**config.mk**
```make
export PLATFORM = asap7
export DESIGN_NAME = disp_scan_ctrl
export DESIGN_NICKNAME = d
export VERILOG_FILES = /design/src/rtl/disp_scan_ctrl.sv
export SDC_FILE = /design/constraint.sdc
export NUM_CORES = 1
export LEC_CHECK = 0
export ABC_AREA = 0
export BUFFER_PORTS_ARGS = -buffer_cell BUFx3_ASAP7_75t_R
export CAP_MARGIN = 20
export CORE_MARGIN = 1
export CORE_UTILIZATION = 40
export CORNER = TC
export DETAILED_ROUTE_END_ITERATION = 8
export PLACE_DENSITY = 0.6
export SYNTH_ARGS = -nofsm -noshare
export SYNTH_HDL_FRONTEND = slang
export SYNTH_SLANG_ARGS = --single-unit
export TNS_END_PERCENT = 100
```
**constraint.sdc**
```tcl
# times in ps, capacitances in fF
create_clock -name CLK -period 669 [get_ports CLK]
set_input_delay 66.9 -clock CLK [delete_from_list [all_inputs] [get_ports CLK]]
set_output_delay 66.9 -clock CLK [all_outputs]
set_load 2 [all_outputs]
```
**src/rtl/disp_scan_ctrl.sv**
```systemverilog
// Scan controller for an 8-digit multiplexed common-cathode 7-segment display.
// Optional LEAD_ZERO_BLANK_EN suppresses leading zero digits 7..1.
module disp_scan_ctrl #(
  parameter int CLK_DIV      = 1000,
  parameter int BLANK_CYCLES = 2
) (
  input  logic        CLK,
  input  logic        nRST,
  input  logic        En,
  input  logic        UpdReq,
  input  logic [31:0] UpdData,
  input  logic [7:0]  UpdDp,
  output logic        UpdAck,
  output logic [2:0]  ScanIdx,
  output logic [7:0]  ComOut,
  output logic [7:0]  SegOut,
  output logic        FrameTick
);

  localparam int PW = (CLK_DIV > 2) ? $clog2(CLK_DIV) : 1;
  localparam logic [PW-1:0] PRESC_LAST = PW'(CLK_DIV - 1);
  localparam logic [PW-1:0] BLANK_LAST = PW'(BLANK_CYCLES - 1);

  localparam logic [1:0] S_IDLE  = 2'd0;
  localparam logic [1:0] S_BLANK = 2'd1;
  localparam logic [1:0] S_DRIVE = 2'd2;

  logic [1:0]    state, nxt_state;
  logic [PW-1:0] presc, nxt_presc;
  logic [2:0]    nxt_idx;
  logic          frame_end;
  logic          nxt_tick;
  logic [31:0]   shadow_data;
  logic [7:0]    shadow_dp;
  logic [3:0]    nib;
  logic [6:0]    seg;

  function automatic logic [6:0] seg_decode(input logic [3:0] n);
    case (n)
      4'd0:    return 7'h3F;
      4'd1:    return 7'h06;
      4'd2:    return 7'h5B;
      4'd3:    return 7'h4F;
      4'd4:    return 7'h66;
      4'd5:    return 7'h6D;
      4'd6:    return 7'h7D;
      4'd7:    return 7'h07;
      4'd8:    return 7'h7F;
      4'd9:    return 7'h6F;
      default: return 7'h00;
    endcase
  endfunction

  // NOTE: every output of a combinational block gets a default first so no path leaves it unassigned (which would infer a latch).
  always_comb begin
    nxt_state = state;
    nxt_presc = presc;
    nxt_idx   = ScanIdx;
    frame_end = 1'b0;
    if (!En) begin
      nxt_state = S_IDLE;
      nxt_presc = '0;
      nxt_idx   = '0;
    end else begin
      case (state)
        S_IDLE: begin
          nxt_state = S_BLANK;
          nxt_presc = '0;
        end
        S_BLANK: begin
          nxt_presc = presc + 1'b1;
          if (presc == BLANK_LAST) nxt_state = S_DRIVE;
        end
        S_DRIVE: begin
          if (presc == PRESC_LAST) begin
            nxt_presc = '0;
            nxt_idx   = ScanIdx + 3'd1;
            nxt_state = S_BLANK;
            frame_end = (ScanIdx == 3'd7);
          end else begin
            nxt_presc = presc + 1'b1;
          end
        end
        default: begin
          nxt_state = S_IDLE;
          nxt_presc = '0;
          nxt_idx   = '0;
        end
      endcase
    end
  end

  // FrameTick is registered one clock early so it is high during the final clock of digit 7.
  assign nxt_tick = (nxt_state == S_DRIVE) && (nxt_idx == 3'd7) && (nxt_presc == PRESC_LAST);
  assign nib      = shadow_data[{nxt_idx, 2'b00} +: 4];

`ifdef LEAD_ZERO_BLANK_EN
  logic [7:0] lz_mask;
  logic       all_zero;

  // A digit is a leading zero when it and every higher digit hold 0; digit 0 always shows.
  always_comb begin
    lz_mask  = '0;
    all_zero = 1'b1;
    for (int i = 7; i >= 1; i--) begin
      all_zero   = all_zero && (shadow_data[i*4 +: 4] == 4'd0);
      lz_mask[i] = all_zero;
    end
  end

  assign seg = lz_mask[nxt_idx] ? 7'h00 : seg_decode(nib);
`else
  assign seg = seg_decode(nib);
`endif

  // NOTE: sequential state uses non-blocking assignments so every register samples pre-edge values.
  always_ff @(posedge CLK) begin
    if (!nRST) begin
      state       <= S_IDLE;
      presc       <= '0;
      ScanIdx     <= '0;
      shadow_data <= '0;
      shadow_dp   <= '0;
      ComOut      <= 8'hFF;
      SegOut      <= 8'h00;
      UpdAck      <= 1'b0;
      FrameTick   <= 1'b0;
    end else begin
      state     <= nxt_state;
      presc     <= nxt_presc;
      ScanIdx   <= nxt_idx;
      ComOut    <= (nxt_state == S_DRIVE) ? ~(8'b1 << nxt_idx) : 8'hFF;
      SegOut    <= (nxt_state == S_DRIVE) ? {shadow_dp[nxt_idx], seg} : 8'h00;
      FrameTick <= nxt_tick;
      UpdAck    <= frame_end && UpdReq;
      // Capture only at frame end so a frame never mixes old and new data.
      if (frame_end && UpdReq) begin
        shadow_data <= UpdData;
        shadow_dp   <= UpdDp;
      end
    end
  end

endmodule

```
**asap7_excerpts/config.mk**
```make
# From asap7/config.mk (excerpt)
# The design's config.mk overrides what is set with ?=.
export DONT_USE_CELLS          = *x1p*_ASAP7* *xp*_ASAP7*
export DONT_USE_CELLS          += SDF* ICG*
export IO_PLACER_H             ?= M4
export IO_PLACER_V             ?= M5
export MIN_ROUTING_LAYER       ?= M2
export MIN_CLK_ROUTING_LAYER   ?= M4
export MAX_ROUTING_LAYER       ?= M7
```
**asap7_excerpts/tech.lef**
```lef
# From asap7/lef/asap7_tech_1x_201209.lef (excerpt)
LAYER M1
  TYPE ROUTING ;
  DIRECTION VERTICAL ;
  PITCH 0.036 ;
  WIDTH 0.018 ;
END M1
LAYER M2
  TYPE ROUTING ;
  DIRECTION HORIZONTAL ;
  WIDTH 0.018 ;
  PITCH 0.045 0.036 ;
END M2
LAYER M3
  TYPE ROUTING ;
  DIRECTION VERTICAL ;
  PITCH 0.036 ;
  WIDTH 0.018 ;
END M3
LAYER M4
  TYPE ROUTING ;
  DIRECTION HORIZONTAL ;
  PITCH 0.048 ;
  WIDTH 0.024 ;
END M4
LAYER M5
  TYPE ROUTING ;
  DIRECTION VERTICAL ;
  PITCH 0.048 ;
  WIDTH 0.024 ;
END M5
LAYER M6
  TYPE ROUTING ;
  DIRECTION HORIZONTAL ;
  PITCH 0.064 ;
  WIDTH 0.032 ;
END M6
LAYER M7
  TYPE ROUTING ;
  DIRECTION VERTICAL ;
  PITCH 0.064 ;
  WIDTH 0.032 ;
  TYPE ROUTING ;
  DIRECTION VERTICAL ;
END M7
# From asap7/lef/asap7sc7p5t_28_R_1x_220121a.lef (excerpt)
SITE asap7sc7p5t
  CLASS CORE ;
  SIZE 0.054 BY 0.270 ;
END asap7sc7p5t
```
**asap7_excerpts/setRC.tcl**
```tcl
# From asap7/setRC.tcl (excerpt)
# Resistance in kohm and capacitance in fF, per um of wire. Final timing uses extracted values instead.
set_layer_rc -layer M2 -resistance 4.62311E-02 -capacitance 1.84542E-01
set_layer_rc -layer M3 -resistance 3.63251E-02 -capacitance 1.53955E-01
set_layer_rc -layer M4 -resistance 2.03083E-02 -capacitance 1.89434E-01
set_layer_rc -layer M5 -resistance 1.93005E-02 -capacitance 1.71593E-01
set_layer_rc -layer M6 -resistance 1.18619E-02 -capacitance 1.76146E-01
set_layer_rc -layer M7 -resistance 1.25311E-02 -capacitance 1.47030E-01
set_wire_rc -signal -resistance 3.23151E-02 -capacitance 1.73323E-01
set_wire_rc -clock -resistance 5.13971E-02 -capacitance 1.44549E-01
```
**asap7_excerpts/cells.lib**
```liberty
/* Parts of the Liberty data used for synthesis and timing (excerpt, values as in the source). It
   holds, for a selection of cell families, the type with the most instances after synthesis. It
   also covers part of the worst setup path after layout. Delay tables are given for some arcs of
   that path, cut to the rows and columns near its slews and loads. Of an arc's conditions, only
   those that set its delay on the path are kept. Further tables are examples, with their first few
   index points only. Units and nominal conditions, the same in each file, are given once. Other
   cells, attributes and tables are omitted. */
/* asap7/lib/NLDM/asap7sc7p5t_AO_RVT_TT_nldm_211120.lib.gz */
library (asap7sc7p5t_AO_RVT_TT_nldm_211120) {
  delay_model : table_lookup;
  capacitive_load_unit (1,ff);
  leakage_power_unit : "1pW";
  time_unit : "1ps";
  voltage_unit : "1V";
  input_threshold_pct_fall : 50;
  input_threshold_pct_rise : 50;
  nom_temperature : 25;
  nom_voltage : 0.7;
  output_threshold_pct_fall : 50;
  output_threshold_pct_rise : 50;
  slew_lower_threshold_pct_fall : 10;
  slew_lower_threshold_pct_rise : 10;
  slew_upper_threshold_pct_fall : 90;
  slew_upper_threshold_pct_rise : 90;
  operating_conditions (PVT_0P7V_25C) {
    process : 1;
    temperature : 25;
    voltage : 0.7;
  }
  lu_table_template (delay_template_7x7_x1) {
    variable_1 : input_net_transition;
    variable_2 : total_output_net_capacitance;
  }
  cell (AO32x1_ASAP7_75t_R) {
    area : 0.11664;
    pin (Y) {
      direction : output;
      function : "(A1 * A2 * A3) + (B1 * B2)";
      timing () {
        related_pin : "A2";
        timing_sense : positive_unate;
        timing_type : combinational;
        when : "(A1 * A3 * B1 * !B2)";
        cell_rise (delay_template_7x7_x1) {
          index_1 ("20, 40");
          index_2 ("2.88, 5.76, 11.52, 23.04");
          values ( \
            "36.4262, 48.2761, 71.1838, 116.662", \
            "40.7163, 52.5915, 75.5328, 121.016" \
          );
        }
      }
    }
    pin (A1) {
      direction : input;
      capacitance : 0.502399;
    }
    pin (A2) {
      direction : input;
      capacitance : 0.416872;
    }
    pin (A3) {
      direction : input;
      capacitance : 0.465327;
    }
    pin (B1) {
      direction : input;
      capacitance : 0.443051;
    }
    pin (B2) {
      direction : input;
      capacitance : 0.401133;
    }
  }
}
/* asap7/lib/NLDM/asap7sc7p5t_INVBUF_RVT_TT_nldm_220122.lib.gz */
library (asap7sc7p5t_INVBUF_RVT_TT_nldm_211120) {
  cell (INVx1_ASAP7_75t_R) {
    area : 0.04374;
    leakage_power () {
      value : 51.1588;
    }
    pin (Y) {
      direction : output;
      function : "!A";
    }
    pin (A) {
      direction : input;
      capacitance : 0.619928;
    }
  }
}
/* asap7/lib/NLDM/asap7sc7p5t_OA_RVT_TT_nldm_211120.lib.gz */
library (asap7sc7p5t_OA_RVT_TT_nldm_211120) {
  lu_table_template (delay_template_7x7_x1) {
    variable_1 : input_net_transition;
    variable_2 : total_output_net_capacitance;
  }
  power_lut_template (power_template_7x7_x1) {
    variable_1 : input_transition_time;
    variable_2 : total_output_net_capacitance;
  }
  cell (OA211x2_ASAP7_75t_R) {
    area : 0.11664;
    leakage_power () {
      value : 158.446;
    }
    pin (Y) {
      direction : output;
      function : "(A1 * B * C) + (A2 * B * C)";
      timing () {
        related_pin : "C";
        timing_sense : positive_unate;
        timing_type : combinational;
        when : "(A1 * A2 * B)";
        cell_fall (delay_template_7x7_x1) {
          index_1 ("40, 80, 160");
          index_2 ("1.44, 2.88");
          values ( \
            "49.774, 53.8421", \
            "64.0913, 68.2256", \
            "86.499, 91.0953" \
          );
        }
      }
      internal_power () {
        related_pin : "C";
        when : "(!A1 * A2 * B)";
        rise_power (power_template_7x7_x1) {
          index_1 ("5, 10");
          index_2 ("1.44, 2.88, 5.76");
          values ( \
            "0.182451, 0.188444, 0.196101", \
            "0.18054, 0.186668, 0.194851" \
          );
        }
      }
    }
    pin (A1) {
      direction : input;
      capacitance : 0.488092;
    }
    pin (A2) {
      direction : input;
      capacitance : 0.516908;
    }
    pin (B) {
      direction : input;
      capacitance : 0.393812;
    }
    pin (C) {
      direction : input;
      capacitance : 0.404454;
    }
  }
  cell (OAI21x1_ASAP7_75t_R) {
    area : 0.11664;
    pin (Y) {
      direction : output;
      function : "(!A1 * !A2) + (!B)";
      timing () {
        related_pin : "A2";
        timing_sense : negative_unate;
        timing_type : combinational;
        cell_rise (delay_template_7x7_x1) {
          index_1 ("80, 160, 320");
          index_2 ("0.72, 1.44");
          values ( \
            "22.9054, 27.3503", \
            "29.9966, 36.0839", \
            "40.5997, 48.6266" \
          );
        }
      }
    }
    pin (A1) {
      direction : input;
      capacitance : 1.1124;
    }
    pin (A2) {
      direction : input;
      capacitance : 0.952497;
    }
    pin (B) {
      direction : input;
      capacitance : 1.25069;
    }
  }
}
/* asap7/lib/NLDM/asap7sc7p5t_SEQ_RVT_TT_nldm_220123.lib */
library (asap7sc7p5t_SEQ_RVT_TT_nldm_220123) {
  lu_table_template (delay_template_7x7) {
    variable_1 : input_net_transition;
    variable_2 : total_output_net_capacitance;
  }
  power_lut_template (passive_power_template_7x1) {
    variable_1 : input_transition_time;
  }
  cell (DFFHQNx1_ASAP7_75t_R) {
    area : 0.2916;
    leakage_power () {
      value : 229.737;
    }
    pin (QN) {
      direction : output;
      function : "IQN";
      timing () {
        related_pin : "CLK";
        timing_sense : non_unate;
        timing_type : rising_edge;
        cell_fall (delay_template_7x7) {
          index_1 ("20, 40");
          index_2 ("2.88, 5.76");
          values ( \
            "63.9543, 76.3841", \
            "69.5821, 82.014" \
          );
        }
      }
    }
    pin (CLK) {
      direction : input;
      capacitance : 0.474736;
      internal_power () {
        when : "(!D * !QN)";
        fall_power (passive_power_template_7x1) {
          index_1 ("5, 10, 20");
          values ( \
            "0.573837, 0.570405, 0.564506" \
          );
        }
      }
    }
    pin (D) {
      direction : input;
      capacitance : 0.558822;
    }
    ff (IQN,IQNN) {
      clocked_on : "CLK";
      next_state : "!D";
    }
  }
}
/* asap7/lib/NLDM/asap7sc7p5t_SIMPLE_RVT_TT_nldm_211120.lib.gz */
library (asap7sc7p5t_SIMPLE_RVT_TT_nldm_211120) {
  lu_table_template (delay_template_7x7_x1) {
    variable_1 : input_net_transition;
    variable_2 : total_output_net_capacitance;
  }
  cell (NAND2x1_ASAP7_75t_R) {
    area : 0.08748;
    leakage_power () {
      value : 91.2355;
    }
    pin (Y) {
      direction : output;
      function : "(!A) + (!B)";
      timing () {
        related_pin : "B";
        timing_sense : negative_unate;
        timing_type : combinational;
        cell_fall (delay_template_7x7_x1) {
          index_1 ("10, 20, 40, 80");
          index_2 ("5.76, 11.52");
          values ( \
            "22.6994, 39.1016", \
            "25.9856, 42.3784", \
            "32.7547, 49.335", \
            "43.0511, 62.8081" \
          );
        }
      }
    }
    pin (A) {
      direction : input;
      capacitance : 0.990183;
    }
    pin (B) {
      direction : input;
      capacitance : 0.990331;
    }
  }
  cell (NOR2x1_ASAP7_75t_R) {
    area : 0.08748;
    pin (Y) {
      direction : output;
      function : "(!A * !B)";
      timing () {
        related_pin : "A";
        timing_sense : negative_unate;
        timing_type : combinational;
        cell_rise (delay_template_7x7_x1) {
          index_1 ("10, 20, 40");
          index_2 ("2.88, 5.76");
          values ( \
            "19.6124, 30.8605", \
            "22.4117, 33.688", \
            "27.3509, 39.1046" \
          );
        }
      }
    }
    pin (A) {
      direction : input;
      capacitance : 1.00136;
    }
    pin (B) {
      direction : input;
      capacitance : 1.01718;
    }
  }
  cell (OR3x2_ASAP7_75t_R) {
    area : 0.10206;
    pin (Y) {
      direction : output;
      function : "(A) + (B) + (C)";
      timing () {
        related_pin : "A";
        timing_sense : positive_unate;
        timing_type : combinational;
        cell_fall (delay_template_7x7_x1) {
          index_1 ("40, 80");
          index_2 ("5.76, 11.52");
          values ( \
            "53.2146, 64.2504", \
            "63.5344, 74.794" \
          );
        }
      }
    }
    pin (A) {
      direction : input;
      capacitance : 0.59146;
    }
    pin (B) {
      direction : input;
      capacitance : 0.551112;
    }
    pin (C) {
      direction : input;
      capacitance : 0.58047;
    }
  }
}
```
# Yosys cells after proc, flatten, opt, wreduce, memory -nomap -nowiden
# Memory sizes are Yosys's and may differ from the RTL's. A register that Yosys moved wholly into a read port is not among the register bits.
# Cells that the tools add are included.
dict set report classes {
  add_sub_neg 2
  magnitude_cmp 1
  eq_ne 8
  shift 2
  mux 15
  bitwise 1
  reduce_logical 7
}
# cell n
set ops {}
lappend ops {{$shiftx A32 B6 Y4} 1}
lappend ops {{$eq A10 B10 Y1 const B} 2}
lappend ops {{$mux W10} 2}
lappend ops {{$pmux W10 S2} 1}
lappend ops {{$add A10 B1 Y10 const B} 1}
lappend ops {{$eq A10 B1 Y1 const B} 1}
lappend ops {{$not A8 Y8} 1}
lappend ops {{$shl A1 B3 Y8 const A} 1}
lappend ops {{$eq A3 B3 Y1 const B} 2}
lappend ops {{$mux W2} 3}
lappend ops {{$mux W3} 2}
lappend ops {{$pmux W2 S3} 1}
lappend ops {{$pmux W3 S2} 1}
lappend ops {{$eq A2 B2 Y1 const B} 2}
lappend ops {{$lt A3 B4 Y1 const B} 1}
lappend ops {{$mux W1} 4}
lappend ops {{$add A3 B1 Y3 const B} 1}
lappend ops {{$bmux W1 S3} 1}
lappend ops {{$logic_and A1 B1 Y1} 3}
lappend ops {{$eq A2 B1 Y1 const B} 1}
lappend ops {{$logic_not A2 Y1} 1}
lappend ops {{$reduce_and A2 Y1} 1}
lappend ops {{$reduce_or A2 Y1} 1}
lappend ops {{$logic_not A1 Y1} 1}
dict set report totals {
  regBits 73
  mem_bits_ro 112
  memories 1
}
# name depth word_bits rd rd_ports_with_merged_regs write_ports line_no
set memory_table {}
lappend memory_table {{(no name shown)} 16 7 1 1 0 39} ;# case (n)

# Depth between registers and ports, before layout
dict set report depth {
  ltp_word 7
  ltp_mapped 11
}

# Worst setup path after synthesis
# No wires, ideal clock.
dict set report synth_path {
  path_kind {register to register}
  startpoint {reg presc[0]}
  endpoint {reg SegOut[6]}
  arrival_ps 390.2
  required_ps 648.9
  path_slack_ps 258.7
  stages_incl_launch_ff 12
  period_less_slack_ps 410.3
  cell_sequence {DFFHQNx1 OR3x2 OR2x2 OA211x2 BUFx6f OAI21x1 BUFx6f AOI221x1 OR3x2 AOI22x1 OA21x2 OA211x2}
}
dict set report synth_via {
  elab_chain_cells 7
}
# element line_no
set synth_rtl {}
lappend synth_rtl {{start, declared} 29} ;# logic [PW-1:0] presc, nxt_presc;
lappend synth_rtl {{start signal, assigned} 130} ;# presc <= nxt_presc;
lappend synth_rtl {{parallel branches: the longest is 7 deep, another holds $shiftx A32 B6 Y4} n/a}
lappend synth_rtl {{end, declared} 16} ;# output logic [7:0] SegOut,
# Parallel ways; which one is timed is not known.
# A chain may end at the register's enable or synchronous reset.

# Worst setup path in the final report
dict set report layout_path {
  startpoint {reg presc[0]}
  endpoint {reg SegOut[0]}
}
# The elaborated chain is that of the path after synthesis.

# Use of the excerpt's cells after synthesis
# lib_cell n area_um2
set synth_cell_usage {}
lappend synth_cell_usage {DFFHQNx1 73 21.287}
lappend synth_cell_usage {NAND2x1 63 5.511}
lappend synth_cell_usage {OA211x2 52 6.065}
lappend synth_cell_usage {INVx1 30 1.312}
lappend synth_cell_usage {OAI21x1 8 0.933}
lappend synth_cell_usage {NOR2x1 6 0.525}
lappend synth_cell_usage {AO32x1 4 0.467}
lappend synth_cell_usage {OR3x2 2 0.204}
lappend synth_cell_usage {{other types (29)} 140 15.207}
lappend synth_cell_usage {{all cells} 378 51.511}

# Slew, load and delay along the final worst setup path
# With extracted wires. A load is pins plus wire; the timer also models wire resistance, so a delay can differ from the table's value at that load.
dict set report layout_launch {
  path_kind {register to register}
  launch_clk_at_ps 61.6
}
# lib_cell arc edge_in_out wire_delay_in_ps input_transition_ps fanout load_cap_fF cell_delay_ps
set layout_path_arcs {}
lappend layout_path_arcs {DFFHQNx1 CLK->QN rise->fall 0.0 21.0 5 4.21 69.8}
lappend layout_path_arcs {OR3x2 A->Y fall->fall 0.2 45.2 7 6.08 54.8}
lappend layout_path_arcs {NOR2x1 A->Y fall->rise 1.0 31.8 4 3.49 27.7}
lappend layout_path_arcs {AO32x1 A2->Y rise->rise 0.2 37.6 11 8.02 60.0}
lappend layout_path_arcs {NOR2x1 B->Y rise->fall 2.1 79.8 11 11.62 69.1}
lappend layout_path_arcs {OAI21x1 A2->Y fall->rise 1.5 94.1 1 0.80 24.7}
lappend layout_path_arcs {AO221x2 A2->Y rise->rise 0.1 27.7 3 3.19 41.3}
lappend layout_path_arcs {NAND2x1 B->Y rise->fall 0.4 23.4 10 7.52 31.9}
lappend layout_path_arcs {OA211x2 C->Y fall->fall 0.5 52.8 1 0.66 52.1}
lappend layout_path_arcs {OA21x2 A1->Y fall->fall 0.1 13.2 1 0.64 24.0}
dict set report layout_capture {
  arrival_ps 523.0
  required_ps 727.7
  path_slack_ps 204.7
}

==> out/qor.txt <==
Cell Chain, Critical Path -> OR3x2 > NOR2x1 > AO32x1 > NOR2x1 > OAI21x1 > AO221x2 > NAND2x1 > OA211x2 > OA21x2
IO Count -> 65
DRC Markers -> 0
full die area -> 178.2 sq um
core area -> 124.9 sq um
Crit path max-delay family -> compound AO/OA/AOI/OAI gates
RSZ-0062 raised after global routing -> no
number of global-route vias before repair -> 3223
Die H -> 13.35 microns
HP Class -> primary input to flop
DR iter-0 viols -> 82
num rows -> 41
Slew HR -> 0.6284
post-synthesis average cell area -> 0.1363 sq um
number of max-cap violations -> 0
Leakage -> 0.06071 uW
synth unique cells -> 37
Synth top area share -> 0.4132
P&R area growth vs syn -> 15.17%
maximum vdd drop -> 1.335 mV
critical path type -> flop to flop
crit path DAT -> 523 ps
yosys warns -> 2
reg2reg setup slack -> 205 ps
critical path capture point type -> flop
antenna violation net count after detailed routing -> 0
Final Wtd Congestion -> 0.5290
Setup WS pre-CTS -> 215.6 ps
routed len/inst -> 1.874 microns
share of cells above drive strength 1 -> 0.4207
Worst Path Required -> 728 ps
Post-CTS Hold Buffers -> 0
Syn Inst Count -> 378
Fin Clk Skew -> 3.610 ps
CTS buffer count -> 9
top post-synthesis cells by area -> DFFHQNx1, OA211x2, NAND2x1
Num Clock Sinks -> 73
Final Cell Area -> 59.33 sq um
Post-synth top flop -> DFFHQNx1
Tcrit/Tclk final -> 0.6940
fmax -> 2154 MHz
H-tree levels -> 3
Post-Synthesis Net Count -> 422
Net count, final -> 474
top fanout value on the critical path -> 11
gr usage total -> 0.06782
commonest cells after routing, fill and taps aside -> DFFHQNx1, BUFx3, NAND2x1
Buffers & Inverters on Critical Path -> 0
critical path's most frequent cell -> NOR2x1
routed wire length -> 969 microns
largest net degree at the start of global routing -> 82
Initial Util -> 0.4123
Cell Area, Synth -> 51.51 sq um
antenna diode count -> 0
CTS tree -> built
maximum clock path buffer count -> 2
Final Critical Period -> 464.3 ps
ys async rst share -> 0
post_cts resized -> 0
Seq/Total Area, Yosys -> 0.4132
IO buf count -> 64
Slew Viols, Final -> 0
Clock Latency Late Sink -> 63 ps
Synth area leader -> DFFHQNx1
Die Span X -> 13.35 microns
Post-CTS Repair Setup Buffers -> 0
via count -> 3491
PnR worst setup slack -> 204.7 ps
slowest CP cell -> DFFHQNx1
slew of the pin with the lowest slew margin -> 118.9 ps
hpwl dp -> 721.3 microns
status -> complete, no violations
setup tns final -> 0 ps
Vias per Instance -> 6.752
clock transition at the registers of the reported paths -> 23 ps
max incr delay on CP -> 70 ps
# setup viols final -> 0
most common cell after layout, fill and taps aside -> DFFHQNx1
first-pass GRT wire length -> 1545 microns
final hold viol count -> 0
startpoint types -> flop
PwrDens -> 3717 nW/um^2
drt pass-1 iters -> 4
GRT overflow -> 0
dpl cell area -> 57.24 sq um
FF+latch count, synth -> 73
root buf cell -> BUFx4
-- report_power, final --
part	switching (uW)	internal, uW
Sequential	0.330	129
Clock	43.0	39.7
Combinational	3.40	5.53
-- cell usage after synthesis, types with 2 or more instances --
cell type and number:
OR3x1 8, AOI211x1 5, AND3x1 20, AOI221x1 4, DFFHQNx1 73, OA21x2 8, AO32x1 4, OAI21x1 8
OR2x2 4, AND5x1 3, NOR2x1 6, AOI21x1 10, AO221x2 3, BUFx6f 5, AO211x2 2, AOI22x1 2
AND4x1 3, INVx1 30, XOR2x2 3, NAND2x1 63, AND2x2 22, AO21x1 5, OA211x2 52, OR4x1 5
BUFx2 17, OR3x2 2
-- cell type report --
cell class	count	area, sq um
timing repair buffer	66	6.124
fill	662	65.61
tap	82	2.391
clock inverter	1	0.07290
clock buffer	15	1.575
sequential	73	21.29
multi-input combinational	249	26.51
inverter	31	1.371
-- stage by stage --
stage | total power, uW | util | cells | hold slack [ps]
after floorplan | 137.6 | - | 378 | 70.24
after global placement | 143.4 | 0.4582 | 500 | 72.65
after detailed placement | 143.4 | 0.4582 | 500 | 74.09
after CTS | 222.2 | 0.4714 | 516 | 30.63
after global routing | 226.3 | 0.4749 | 517 | 27.90
final | 220.5 | 0.4749 | 517 | 32.03
-- sequential cells by signal, indices dropped and copies added (netlist names) --
register and flops:
ComOut 8, FrameTick 1, ScanIdx 3, SegOut 8, UpdAck 1, presc 10, shadow_data 32, shadow_dp 8
state 2
-- path summary, 6_finish.rpt --
kind / start / depth (start not counted) / endpoint
worst min-delay path: UpdData[0] / 2 / shadow_data[0]
worst min register to register: presc[4] / 2 / presc[4]
worst max register to register: presc[0] / 9 / SegOut[0]
worst max-delay path: presc[0] / 9 / SegOut[0]
-- routing by layer --
metal  track usage  wire, microns  vias to the layer above
M1               -              -                     1441
M2          0.1600            422                     1826
M3          0.1212            440                      177
M4         0.02394             63                       47
M5         0.03015             43                        0
M6               0              0                        0
M7               0              0                        -
-- cells by family after synthesis --
family / count (synthesis) / synth area share
AOI/OAI and AO/OA: 108 / 0.2644
xor gates and xnor gates: 4 / 0.01245
and+or+nand+nor: 137 / 0.2378
buffers and inverters: 56 / 0.07218
DFF: 73 / 0.4132
No activity file was read; power rests on OpenSTA's default activity.
